## config.mk

```make
export PLATFORM = asap7
export DESIGN_NAME = prog_loader
export DESIGN_NICKNAME = d
export VERILOG_FILES = /design/src/rtl/prog_loader.sv
export SDC_FILE = /design/constraint.sdc
export NUM_CORES = 1
export LEC_CHECK = 0
export ABC_AREA = 1
export BUFFER_PORTS_ARGS = -buffer_cell BUFx4_ASAP7_75t_R
export CAP_MARGIN = 5
export CELL_PAD_IN_SITES_DETAIL_PLACEMENT = 1
export CELL_PAD_IN_SITES_GLOBAL_PLACEMENT = 1
export CORE_UTILIZATION = 40
export CORNER = TC
export CTS_CLUSTER_SIZE = 30
export DETAILED_ROUTE_END_ITERATION = 8
export GPL_TIMING_DRIVEN = 0
export PLACE_DENSITY = 0.85
export REMOVE_ABC_BUFFERS = 1
export SLEW_MARGIN = 20
export SYNTH_ARGS = -nofsm -noshare
export SYNTH_HDL_FRONTEND = slang
export SYNTH_SLANG_ARGS = --single-unit
```

## constraint.sdc

```tcl
# times in ps, capacitances in fF
create_clock -name clk -period 446 [get_ports clk]
set_input_delay 0 -clock clk [delete_from_list [all_inputs] [get_ports clk]]
set_output_delay 0 -clock clk [all_outputs]
set_load 0.5 [all_outputs]
```

## src/rtl/prog_loader.sv

```systemverilog
// Boot-time loader: assembles a big-endian byte stream into 32-bit words,
// writes them to instruction memory and holds the core in reset until loaded.
module prog_loader #(
    parameter int ADDR_WIDTH = 8
) (
    input  logic        clk,
    input  logic        rst,
    input  logic        rx_valid,
    input  logic [7:0]  rx_data,
    output logic        rx_ready,
    input  logic        reload,
    output logic        im_we,
    output logic [31:0] im_addr,
    output logic [31:0] im_wdata,
    output logic        cpu_rst,
    output logic        done,
    output logic        overflow,
    output logic [15:0] words_loaded
);

    typedef enum logic [2:0] {
        CNT_HI,
        CNT_LO,
        WORD,
        WRITE,
        DONE
    } state_t;

    state_t      state_q, state_d;
    logic [15:0] count_q, count_d;
    logic [1:0]  byte_idx_q, byte_idx_d;
    logic [31:0] asm_q, asm_d;
    logic [15:0] word_idx_q, word_idx_d;
    logic [15:0] words_loaded_q, words_loaded_d;
    logic        overflow_q, overflow_d;

    logic        xfer;
    logic        ovf_hit;
    logic [15:0] word_idx_inc;

    // Any index bit at or above ADDR_WIDTH means the word lies beyond memory.
    assign ovf_hit      = (word_idx_q >> ADDR_WIDTH) != 16'd0;
    assign word_idx_inc = word_idx_q + 16'd1;

    assign rx_ready     = (state_q == CNT_HI) || (state_q == CNT_LO) || (state_q == WORD);
    assign xfer         = rx_valid && rx_ready;
    assign im_we        = (state_q == WRITE) && !ovf_hit;
    assign im_addr      = {16'd0, word_idx_q};
    assign im_wdata     = asm_q;
    assign done         = (state_q == DONE);
    assign cpu_rst      = (state_q != DONE);
    assign overflow     = overflow_q;
    assign words_loaded = words_loaded_q;

    always_comb begin
        state_d        = state_q;
        count_d        = count_q;
        byte_idx_d     = byte_idx_q;
        asm_d          = asm_q;
        word_idx_d     = word_idx_q;
        words_loaded_d = words_loaded_q;
        overflow_d     = overflow_q;

        case (state_q)
            CNT_HI: begin
                if (xfer) begin
                    count_d[15:8] = rx_data;
                    state_d       = CNT_LO;
                end
            end
            CNT_LO: begin
                if (xfer) begin
                    count_d[7:0] = rx_data;
                    if ({count_q[15:8], rx_data} == 16'd0) begin
                        state_d = DONE;
                    end else begin
                        byte_idx_d = 2'd0;
                        state_d    = WORD;
                    end
                end
            end
            WORD: begin
                if (xfer) begin
                    case (byte_idx_q)
                        2'd0:    asm_d[31:24] = rx_data;
                        2'd1:    asm_d[23:16] = rx_data;
                        2'd2:    asm_d[15:8]  = rx_data;
                        default: asm_d[7:0]   = rx_data;
                    endcase
                    byte_idx_d = byte_idx_q + 2'd1;
                    if (byte_idx_q == 2'd3) begin
                        state_d = WRITE;
                    end
                end
            end
            WRITE: begin
                word_idx_d     = word_idx_inc;
                words_loaded_d = words_loaded_q + 16'd1;
                if (ovf_hit) begin
                    overflow_d = 1'b1;
                end
                if (word_idx_inc == count_q) begin
                    state_d = DONE;
                end else begin
                    byte_idx_d = 2'd0;
                    state_d    = WORD;
                end
            end
            DONE: begin
                if (reload) begin
                    word_idx_d     = 16'd0;
                    words_loaded_d = 16'd0;
                    overflow_d     = 1'b0;
                    state_d        = CNT_HI;
                end
            end
            default: state_d = CNT_HI;
        endcase
    end

    always_ff @(posedge clk) begin
        if (rst) begin
            state_q        <= CNT_HI;
            count_q        <= 16'd0;
            byte_idx_q     <= 2'd0;
            asm_q          <= 32'd0;
            word_idx_q     <= 16'd0;
            words_loaded_q <= 16'd0;
            overflow_q     <= 1'b0;
        end else begin
            state_q        <= state_d;
            count_q        <= count_d;
            byte_idx_q     <= byte_idx_d;
            asm_q          <= asm_d;
            word_idx_q     <= word_idx_d;
            words_loaded_q <= words_loaded_d;
            overflow_q     <= overflow_d;
        end
    end

endmodule

```

=== Word level (Yosys, flattened, before mapping) ===
Cells that the tools add are included.

* Flip-flop bits (word level): 86
* Input port bits: 12
* Output and inout bits: 85
* Word-level logic and storage cells: 73

* $add $sub $neg: 3
* Equality and inequality tests: 17
* Muxes and demuxes: 19
* Bitwise gates (word level): 1
* Reductions and logical operators: 22

{| class="wikitable"
|+ Operators with widths
! cell !! count
|-
| 16-bit one-hot mux with 2 select lines || 2
|-
| 16-bit by 1-bit adder with 16-bit output (second input constant) || 2
|-
| 3-bit 2-to-1 mux || 7
|-
| 16-bit equality test || 1
|-
| 16-bit logical NOT || 1
|-
| 16-bit 2-to-1 mux || 1
|-
| 16-bit nonzero test || 1
|-
| 3-bit one-hot mux with 5 select lines || 1
|-
| 3-bit AND reduction || 5
|-
| 2-bit != test (second input constant) || 7
|-
| 5-bit AND reduction || 2
|-
| 2-bit 2-to-1 mux || 4
|-
| 3-bit by 2-bit equality test with 1-bit output (second input constant) || 2
|-
| 2-bit one-hot mux with 3 select lines || 1
|-
| 2-bit AND reduction || 3
|-
| 2-bit equality test (second input constant) || 2
|-
| 3-bit by 1-bit equality test with 1-bit output (second input constant) || 1
|-
| 3-bit equality test (second input constant) || 1
|-
| 3-bit logical NOT || 1
|-
| 3-bit != test (second input constant) || 1
|-
| 3-bit nonzero test || 1
|-
| 3-bit OR reduction || 1
|-
| 2-bit by 1-bit adder with 2-bit output (second input constant) || 1
|-
| 2-bit by 1-bit equality test with 1-bit output (second input constant) || 1
|-
| other kinds (9) || 12
|}

=== Depth between registers and ports, before layout ===
Gate-level depths: netlist (run 1).

* Depth in word-level cells: 6
* Mapped depth: 14
* Depth with buffers taken out: 14

=== Worst setup path before layout (run 1) ===
Ideal clock, no wire load.

* Path kind: register to register
* From: register word_idx_q[1]
* To: register byte_idx_q[1]
* Library setup time: 20.5 ps
* Data arrival time: 332.7 ps
* Required time: 425.5 ps
* Slack: 92.8 ps
* Cell stages (with the launch flop): 12
* Path buffers: 0
* Clock period less this slack: 353.2 ps
* Path through: DFFHQNx1 NOR2x2 NAND2x2 NOR2x2 NAND2x1 XOR2x2 XOR2x1 NAND3x1 NOR2x1 AOI21x1 NAND2x1 AOI21x1

* Cells in the longest elaborated chain, start to end: 4

{| class="wikitable"
|+ Ends and longest elaborated chain
! item !! line !! source
|-
| from (decl) || 33 || <nowiki>logic [15:0] word_idx_q, word_idx_d;</nowiki>
|-
| from (signal assigned) || 135 || <nowiki>word_idx_q <= word_idx_d;</nowiki>
|-
| 16-bit by 1-bit adder with 16-bit output || 43 || <nowiki>assign word_idx_inc = word_idx_q + 16'd1;</nowiki>
|-
| 16-bit equality test || 102 || <nowiki>if (word_idx_inc == count_q) begin</nowiki>
|-
| 2-bit != test (no source line) || -- ||
|-
| 5-bit AND reduction (no source line) || -- ||
|-
| to (signal assigned) || 133 || <nowiki>byte_idx_q <= byte_idx_d;</nowiki>
|-
| to (decl) || 31 || <nowiki>logic [1:0] byte_idx_q, byte_idx_d;</nowiki>
|}

Every way passes these cells.
A chain may end at the register's enable or synchronous reset.

=== Worst setup path in the final report (run 1) ===
* From: register state_q[0]
* To: register words_loaded_q[11] (netlist: words_loaded[11])

* Cells in the longest elaborated chain, start to end: 3
* Elaborated cells on any way between the ends: 6
* Classes of those cells: eq/ne (3); mux (1); reduce/logical (2)

{| class="wikitable"
|+ Ends and longest elaborated chain
! item !! line !! source
|-
| from (decl) || 29 || <nowiki>state_t state_q, state_d;</nowiki>
|-
| from (signal assigned) || 131 || <nowiki>state_q <= state_d;</nowiki>
|-
| 3-bit equality test / 3-bit by 2-bit equality test with 1-bit output (equally long branches) || 64 || <nowiki>case (state_q)</nowiki>
|-
| 2-bit != test (no source line) / 2-bit nonzero test (equally long branches) || -- ||
|-
| 2-bit AND reduction (no source line) || -- ||
|-
| to (signal assigned) || 136 || <nowiki>words_loaded_q <= words_loaded_d;</nowiki>
|-
| to (decl) || 34 || <nowiki>logic [15:0] words_loaded_q, words_loaded_d;</nowiki>
|}

Several ways; a longest one is shown, not always the timed one.

==> impl_metrics.py, run 1 <==
metrics = {
    "run_status": {
        "status": "finished clean",
    },
    "clock_network": {
        "cts_setup_buffers": 0,
        "worstSkewPairLatency_ps": 65,
        "htreeDepth": 3,
        "clk_pin_slew_ps": 27,
        "cts.path.max_buffers": 2,
        "numClockSinks": 86,
        "root_buffer": "BUFx4",
        "cts_tree": "done",
        "numCtsBuffers": 9,
    },
    "critical_path": {
        "r2r_slack_ps": 44,
        "cp.required_ps": 500,
        "critical_path_class": "flop to flop",
        "cp.buffers_inverters": 3,
        "cp_num_cells": 9,
        "worstSetupEndpointType": "flop",
        "path_max_fanout": 21,
        "cp_slowest_cell": "DFFHQNx1",
        "arrival_ps": 457,
        "worst-r2r-cell-count": 9,
        "critical-path-max-stage-delay_ps": 74,
        "cpMostUsedCell": "INVx1",
        "r2r-end": "words_loaded[11]",
        "path_cells": "INVx1 > AND3x2 > AO21x2 > INVx3 > NOR2x1 > AND2x2 > INVx1 > OR3x1 > AOI211x1",
        "critical_path.reg2reg.startpoint": "state_q[0]",
        "crit_family": "simple AND/OR/NAND/NOR gates",
        "critPathLaunchType": "flop",
    },
    "detailed_routing": {
        "top_layer_used": "M5",
        "first_pass_iters": 3,
        "m2_length_um": 625,
        "m3WireLength_um": 791,
        "routedWlPerCell_um": 2.02,
        "ant_nets": 0,
        "wl_m4_um": 125,
        "totalWireLength_mm": 1.59,
        "drc": 0,
        "via_count": 5169,
        "via_per_inst": 6.57,
        "drtIter0Drc": 121,
    },
    "placement": {
        "port_buffers": 80,
        "placed_cells": 748,
        "routabilityCongestion": 0.551,
        "post_dp_cell_area_um2": 79.1,
        "dp_hpwl_mm": 1.23,
        "pre_cts_slack_ps": -53.6,
    },
    "sta": {
        "finalSetupViolations": 0,
        "tightest_slew_ps": 141,
        "fin_skew_ps": 4.53,
        "period_share_pct": 90.2,
        "finalHoldWorstSlack_ps": 3.43,
        "slew_headroom_pct": 55.9,
        "fmaxAchievable_mhz": 2490,
        "slew_viol_final": 0,
        "hold_violations": 0,
        "fin_ws_ps": 43.7,
        "rsz0062_at_grt": "false",
        "min_period_ps": 402,
    },
    "global_routing": {
        "grtUsageTotal_pct": 8.46,
        "grt_pass1_vias": 5240,
        "grt.overflow.total": 0,
        "grt_start_max_net_pins": 36,
        "grt_pass1_wl_mm": 2.53,
    },
    "power": {
        "combPwrFrac_pct": 34.2,
        "vdd_drop_max_v": 0.00210,
        "seqPwrFrac_pct": 46.0,
        "p_sw_w": 0.000232,
        "internal-power_w": 0.000425,
        "powerDensity_mw_per_mm2": 7970,
        "clkPwrFrac_pct": 19.7,
        "switching_share_pct": 35.3,
        "p_leak_nw": 80.6,
    },
    "floorplanning": {
        "start_util_pct": 41.0,
        "io_pins": 97,
        "die-area_um2": 233,
        "die_h_um": 15.3,
        "core-area_um2": 171,
        "num_rows": 48,
        "die_w_um": 15.3,
    },
    "worst_hold_path": {
        "hold_depth": 4,
        "hp-start": "reload",
        "min_to": "words_loaded[12]",
        "hp-class": "primary input to flop",
    },
    "synth": {
        "synthCells": 597,
        "synth_commonest_cells": "110 x INVx1, 86 x DFFHQNx1, 86 x NAND2x1",
        "ys_warn_count": 1,
        "ys_ff_latch": 86,
        "seq_area_frac_synth_pct": 35.6,
        "netlist_top_cells_area": "DFFHQNx1 36%, NAND2x1 11%, OA211x2 8.3%",
        "synth_top_area_cell": "DFFHQNx1",
        "yosysMostFrequentCell": "INVx1",
        "yosysUniqueCellTypes": 35,
        "syn_area_um2": 70.3,
        "postSynthAreaPerCell_um2": 0.118,
        "ys.flop_type": "DFFHQNx1",
        "ys_async_sr_fraction_pct": 0,
        "netlist.area_leader.share_pct": 35.6,
    },
    "cells_and_area": {
        "syn_to_final_growth_pct": 17.1,
        "utilization_pct": 48.1,
        "num_antenna_cells": 0,
        "nets": 698,
        "fin_cells": 787,
        "drive_gt1_share_pct": 32.6,
        "final_cell_area_um2": 82.4,
    },
    "flow_run": {
        "cap_violations": 0,
    },
}
## sequential cells by signal (all words and copies together) (netlist names)
register	count
im_wdata	32
count_q	16
word_idx_q	16
words_loaded	16
state_q	3
byte_idx_q	2
overflow	1
## cells in the final DEF, fill, tap and decap left out, types with 3 or more instances in the layout
master,synthesis,final
AND2x2,27,27
AND3x1,20,19
AND4x1,6,6
AND5x1,3,3
AO21x1,15,14
AO32x1,14,14
AOI21x1,25,25
BUFx2,38,25
BUFx4,1,89
DFFHQNx1,86,86
INVx1,110,108
INVx2,2,3
INVx3,0,4
NAND2x1,86,86
NAND2x2,3,3
NAND3x1,10,10
NOR2x1,45,45
NOR2x2,3,3
NOR3x1,8,8
OA211x2,50,50
OA21x2,6,6
OAI21x1,17,17
OR3x1,4,4
TIELOx1,1,16
XOR2x2,5,5
## through the flow
stage	TNS, ps	total power (W)
5_1_grt	0	0.000682
4_1_cts	0	0.000659
3_3_place_gp	-287	0.000526
3_5_place_dp	-310	0.000531
2_1_floorplan	0	0.000479
6_report	0	0.000656
## layout make-up
class                      instances  area [um^2]
fill                            1188         89.1
multi-input combinational        357         37.2
sequential                        86         25.1
timing repair buffer             104         10.1
inverter                         112         4.97
tap                               96         2.80
clock buffer                      13         1.30
tie                               16        0.700
clock inverter                     3        0.219
## how the worst max path moves through the flow
| stage | slack [ps] | to | from |
|---|---|---|---|
| 2_1_floorplan | 27 | words_loaded[11] | state_q[0] |
| 3_3_place_gp | -52 | words_loaded[11] | state_q[0] |
| 3_5_place_dp | -54 | words_loaded[10] | state_q[0] |
| 4_1_cts | 6 | words_loaded[11] | state_q[0] |
| 5_1_grt | 25 | words_loaded[11] | state_q[0] |
| 6_report | 44 | words_loaded[11] | state_q[0] |
## logic make-up after synthesis
| logic type | after synthesis | synth area share, % |
|---|---|---|
| simple gates | 218 | 29.8 |
| buf+inv | 153 | 11.4 |
| compound gates | 131 | 21.2 |
| flops | 86 | 35.6 |
| xor+xnor | 8 | 1.84 |
| other cells | 1 | 0.0622 |
## worst reg2reg max path, delay by kind of cell, from the launching register on
| kind | cells | stage delay (ps) |
|---|---|---|
| buffers and inverters | 3 | 89 |
| AND/OR/NAND/NOR | 4 | 163 |
| flip-flops | 1 | 74 |
| AO/OA/AOI/OAI | 2 | 65 |
## metal layers
metal | track usage [%] | vias to the layer above
M1 | - | 2082
M2 | 18.0 | 2805
M3 | 17.6 | 223
M4 | 2.99 | 59
M5 | 2.39 | 0
M6 | 0 | 0
M7 | 0 | -
## power by group through the flow
stage,clock network [W],registers (W),logic [W]
final,0.000130,0.000302,0.000225
after global placement,0,0.000311,0.000214
after CTS,0.000132,0.000302,0.000225
after floorplan,0,0.000307,0.000172
after global routing,0.000140,0.000304,0.000238
after detailed placement,0,0.000312,0.000218
## repair_timing
| action | CTS | global route |
|---|---|---|
| gates resized for setup | 2 | 2 |
| endpoints found under the hold margin | 26 | 1 |
| cloned | 0 | 0 |
| hold buffers | 22 | 1 |
| setup endpoints to repair | 8 | 2 |
Note: power is estimated with default switching activity, not from simulation.
==> run 2, diff against run 1 <==
- CTS_BUF_LIST: default -> BUFx4_ASAP7_75t_R
- CTS_CLUSTER_DIAMETER: default -> 10
- PLACE_DENSITY: 0.85 -> 0.82
==> run 2 against run 1 <==
Against the previous run:
- via count increased by 1.3%
- register-to-register slack lost 16 ps
- utilization is essentially flat
- first-iteration DRC count shrank 26%
- cell area barely moved
- combinational power hardly changed
- clock skew grew 0.31 ps
- clock power shrank 5%
- critical path type unchanged
- critical endpoint unchanged
- largest power group unchanged
==> impl_metrics.py, run 2 (same netlist as run 1, synthesis figures left out) <==
metrics = {
    "run_status": {
        "status": "finished clean",
    },
    "floorplanning": {
        "io_pins": 97,
        "die_w_um": 15.3,
        "core-area_um2": 171,
        "num_rows": 48,
        "die-area_um2": 233,
        "start_util_pct": 41.0,
        "die_h_um": 15.3,
    },
    "cells_and_area": {
        "fin_cells": 787,
        "final_cell_mix": "108 x INVx1, 90 x BUFx4, 86 x NAND2x1, 86 x DFFHQNx1, 50 x OA211x2",
        "drive_gt1_share_pct": 32.6,
        "utilization_pct": 48.0,
        "layout_commonest_cell": "INVx1",
        "largest_reg_flops": 32,
        "nets": 699,
        "syn_to_final_growth_pct": 17.1,
        "num_antenna_cells": 0,
    },
    "clock_network": {
        "cts_tree": "done",
        "numClockSinks": 86,
        "clk_pin_slew_ps": 27,
        "numCtsBuffers": 9,
        "root_buffer": "BUFx4",
        "htreeDepth": 3,
        "worstSkewPairLatency_ps": 66,
        "cts.path.max_buffers": 2,
        "cts_setup_buffers": 0,
    },
    "sta": {
        "min_period_ps": 418,
        "rsz0062_at_grt": "false",
        "slew_viol_final": 0,
        "period_share_pct": 93.7,
        "fmaxAchievable_mhz": 2390,
        "finalSetupViolations": 0,
        "hold_violations": 0,
        "fin_tns_setup_ps": 0,
        "slew_headroom_pct": 54.8,
        "fin_skew_ps": 4.84,
        "tightest_slew_ps": 145,
        "finalHoldWorstSlack_ps": 7.04,
    },
    "detailed_routing": {
        "drc": 0,
        "ant_nets": 0,
        "first_pass_iters": 4,
        "totalWireLength_mm": 1.60,
        "via_per_inst": 6.65,
        "via_count": 5237,
        "routedWlPerCell_um": 2.04,
        "drtIter0Drc": 89,
    },
    "critical_path": {
        "path_max_fanout": 21,
        "r2r_slack_ps": 28,
        "worst-r2r-cell-count": 9,
        "worstSetupEndpointType": "flop",
        "cp.buffers_inverters": 3,
        "cp.required_ps": 498,
        "path_cells": "INVx1 > AND3x2 > AO21x2 > INVx2 > NOR2x1 > AND2x2 > INVx1 > OR3x1 > AOI211x1",
        "critical-path-max-stage-delay_ps": 74,
        "critical_path_class": "flop to flop",
        "critPathLaunchType": "flop",
        "r2r-end": "words_loaded[11]",
        "arrival_ps": 470,
        "crit_family": "simple AND/OR/NAND/NOR gates",
        "cp_slowest_cell": "DFFHQNx1",
        "critical_path.reg2reg.startpoint": "state_q[0]",
        "cpMostUsedCell": "INVx1",
    },
    "worst_hold_path": {
        "hold_depth": 5,
        "hp-class": "primary input to flop",
        "min_to": "byte_idx_q[1]",
        "hp-start": "rst",
    },
    "global_routing": {
        "grtUsageTotal_pct": 8.59,
        "grt_pass1_wl_mm": 2.55,
        "grt_start_max_net_pins": 39,
        "grt_pass1_vias": 5244,
        "grt.overflow.total": 0,
    },
    "flow_run": {
        "cap_violations": 0,
    },
    "power": {
        "powerDensity_mw_per_mm2": 7910,
        "vdd_drop_max_v": 0.00224,
        "finalPower_w": 0.000651,
        "p_leak_nw": 80.5,
    },
    "placement": {
        "port_buffers": 80,
        "routabilityCongestion": 0.555,
        "placed_cells": 748,
        "dp_hpwl_mm": 1.23,
    },
}
## run 2: cell types whose count changed in the layout (fill, tap and decap cells not counted), sizes merged
cell and delta:
INV +2, BUF -2
## run 2: final cells by class
class,count,area [um^2]
well taps,96,2.80
clock buffers,10,1.02
inverters,112,4.96
clock inverters,5,0.350
flip-flops and latches,86,25.1
repair buffers,105,10.2
multi-input cells,357,37.2
tie cells,16,0.700
fillers,1219,89.1
## run 2: timing repair
item,CTS,global route
resized for setup,2,1
endpoints found under the setup margin,8,3
hold buffers,22,2
hold endpoints to repair,26,2
## run 2: how the worst max path moves through the flow
| stage | startpoint | endpoint | slack (ps) | cells past startpoint |
|---|---|---|---|---|
| after detailed placement | state_q[0] | words_loaded[10] | -55 | 9 |
| after global routing | state_q[0] | words_loaded[11] | 11 | 9 |
| final | state_q[0] | words_loaded[11] | 28 | 9 |
| after floorplan | state_q[0] | words_loaded[11] | 27 | 9 |
| after global placement | state_q[0] | words_loaded[11] | -54 | 9 |
| after CTS | state_q[0] | words_loaded[11] | 1 | 9 |
## run 2: worst register-to-register path: cells and delay by family, from the launching register on
| kind | cells | stage delay, ps |
|---|---|---|
| AO/OA/AOI/OAI | 2 | 65 |
| buffers and inverters | 3 | 96 |
| AND/OR/NAND/NOR | 4 | 169 |
| flip-flops | 1 | 74 |
## run 2: power by group
part / internal, W / leakage [nW] / switching, W
sequential: 0.000273 / 18.9 / 0.0000296
clock: 0.0000443 / 1.55 / 0.0000794
combinational: 0.000101 / 60.1 / 0.000125
## run 2: through the flow
stage                     cell area, um^2  setup slack (ps)
after floorplan                      67.9              27.4
after global placement               78.9             -53.6
after detailed placement             79.2             -55.0
after CTS                            82.2              1.12
after global routing                 82.4              11.4
final                                82.4              28.2
## run 2: routing by layer
metal	vias to the layer above	global-route usage [%]	wire length, um
M7	-	0	0
M6	0	0	0
M5	0	2.23	48
M4	52	3.23	134
M3	234	17.9	798
M2	2869	18.2	623
M1	2082	-	-
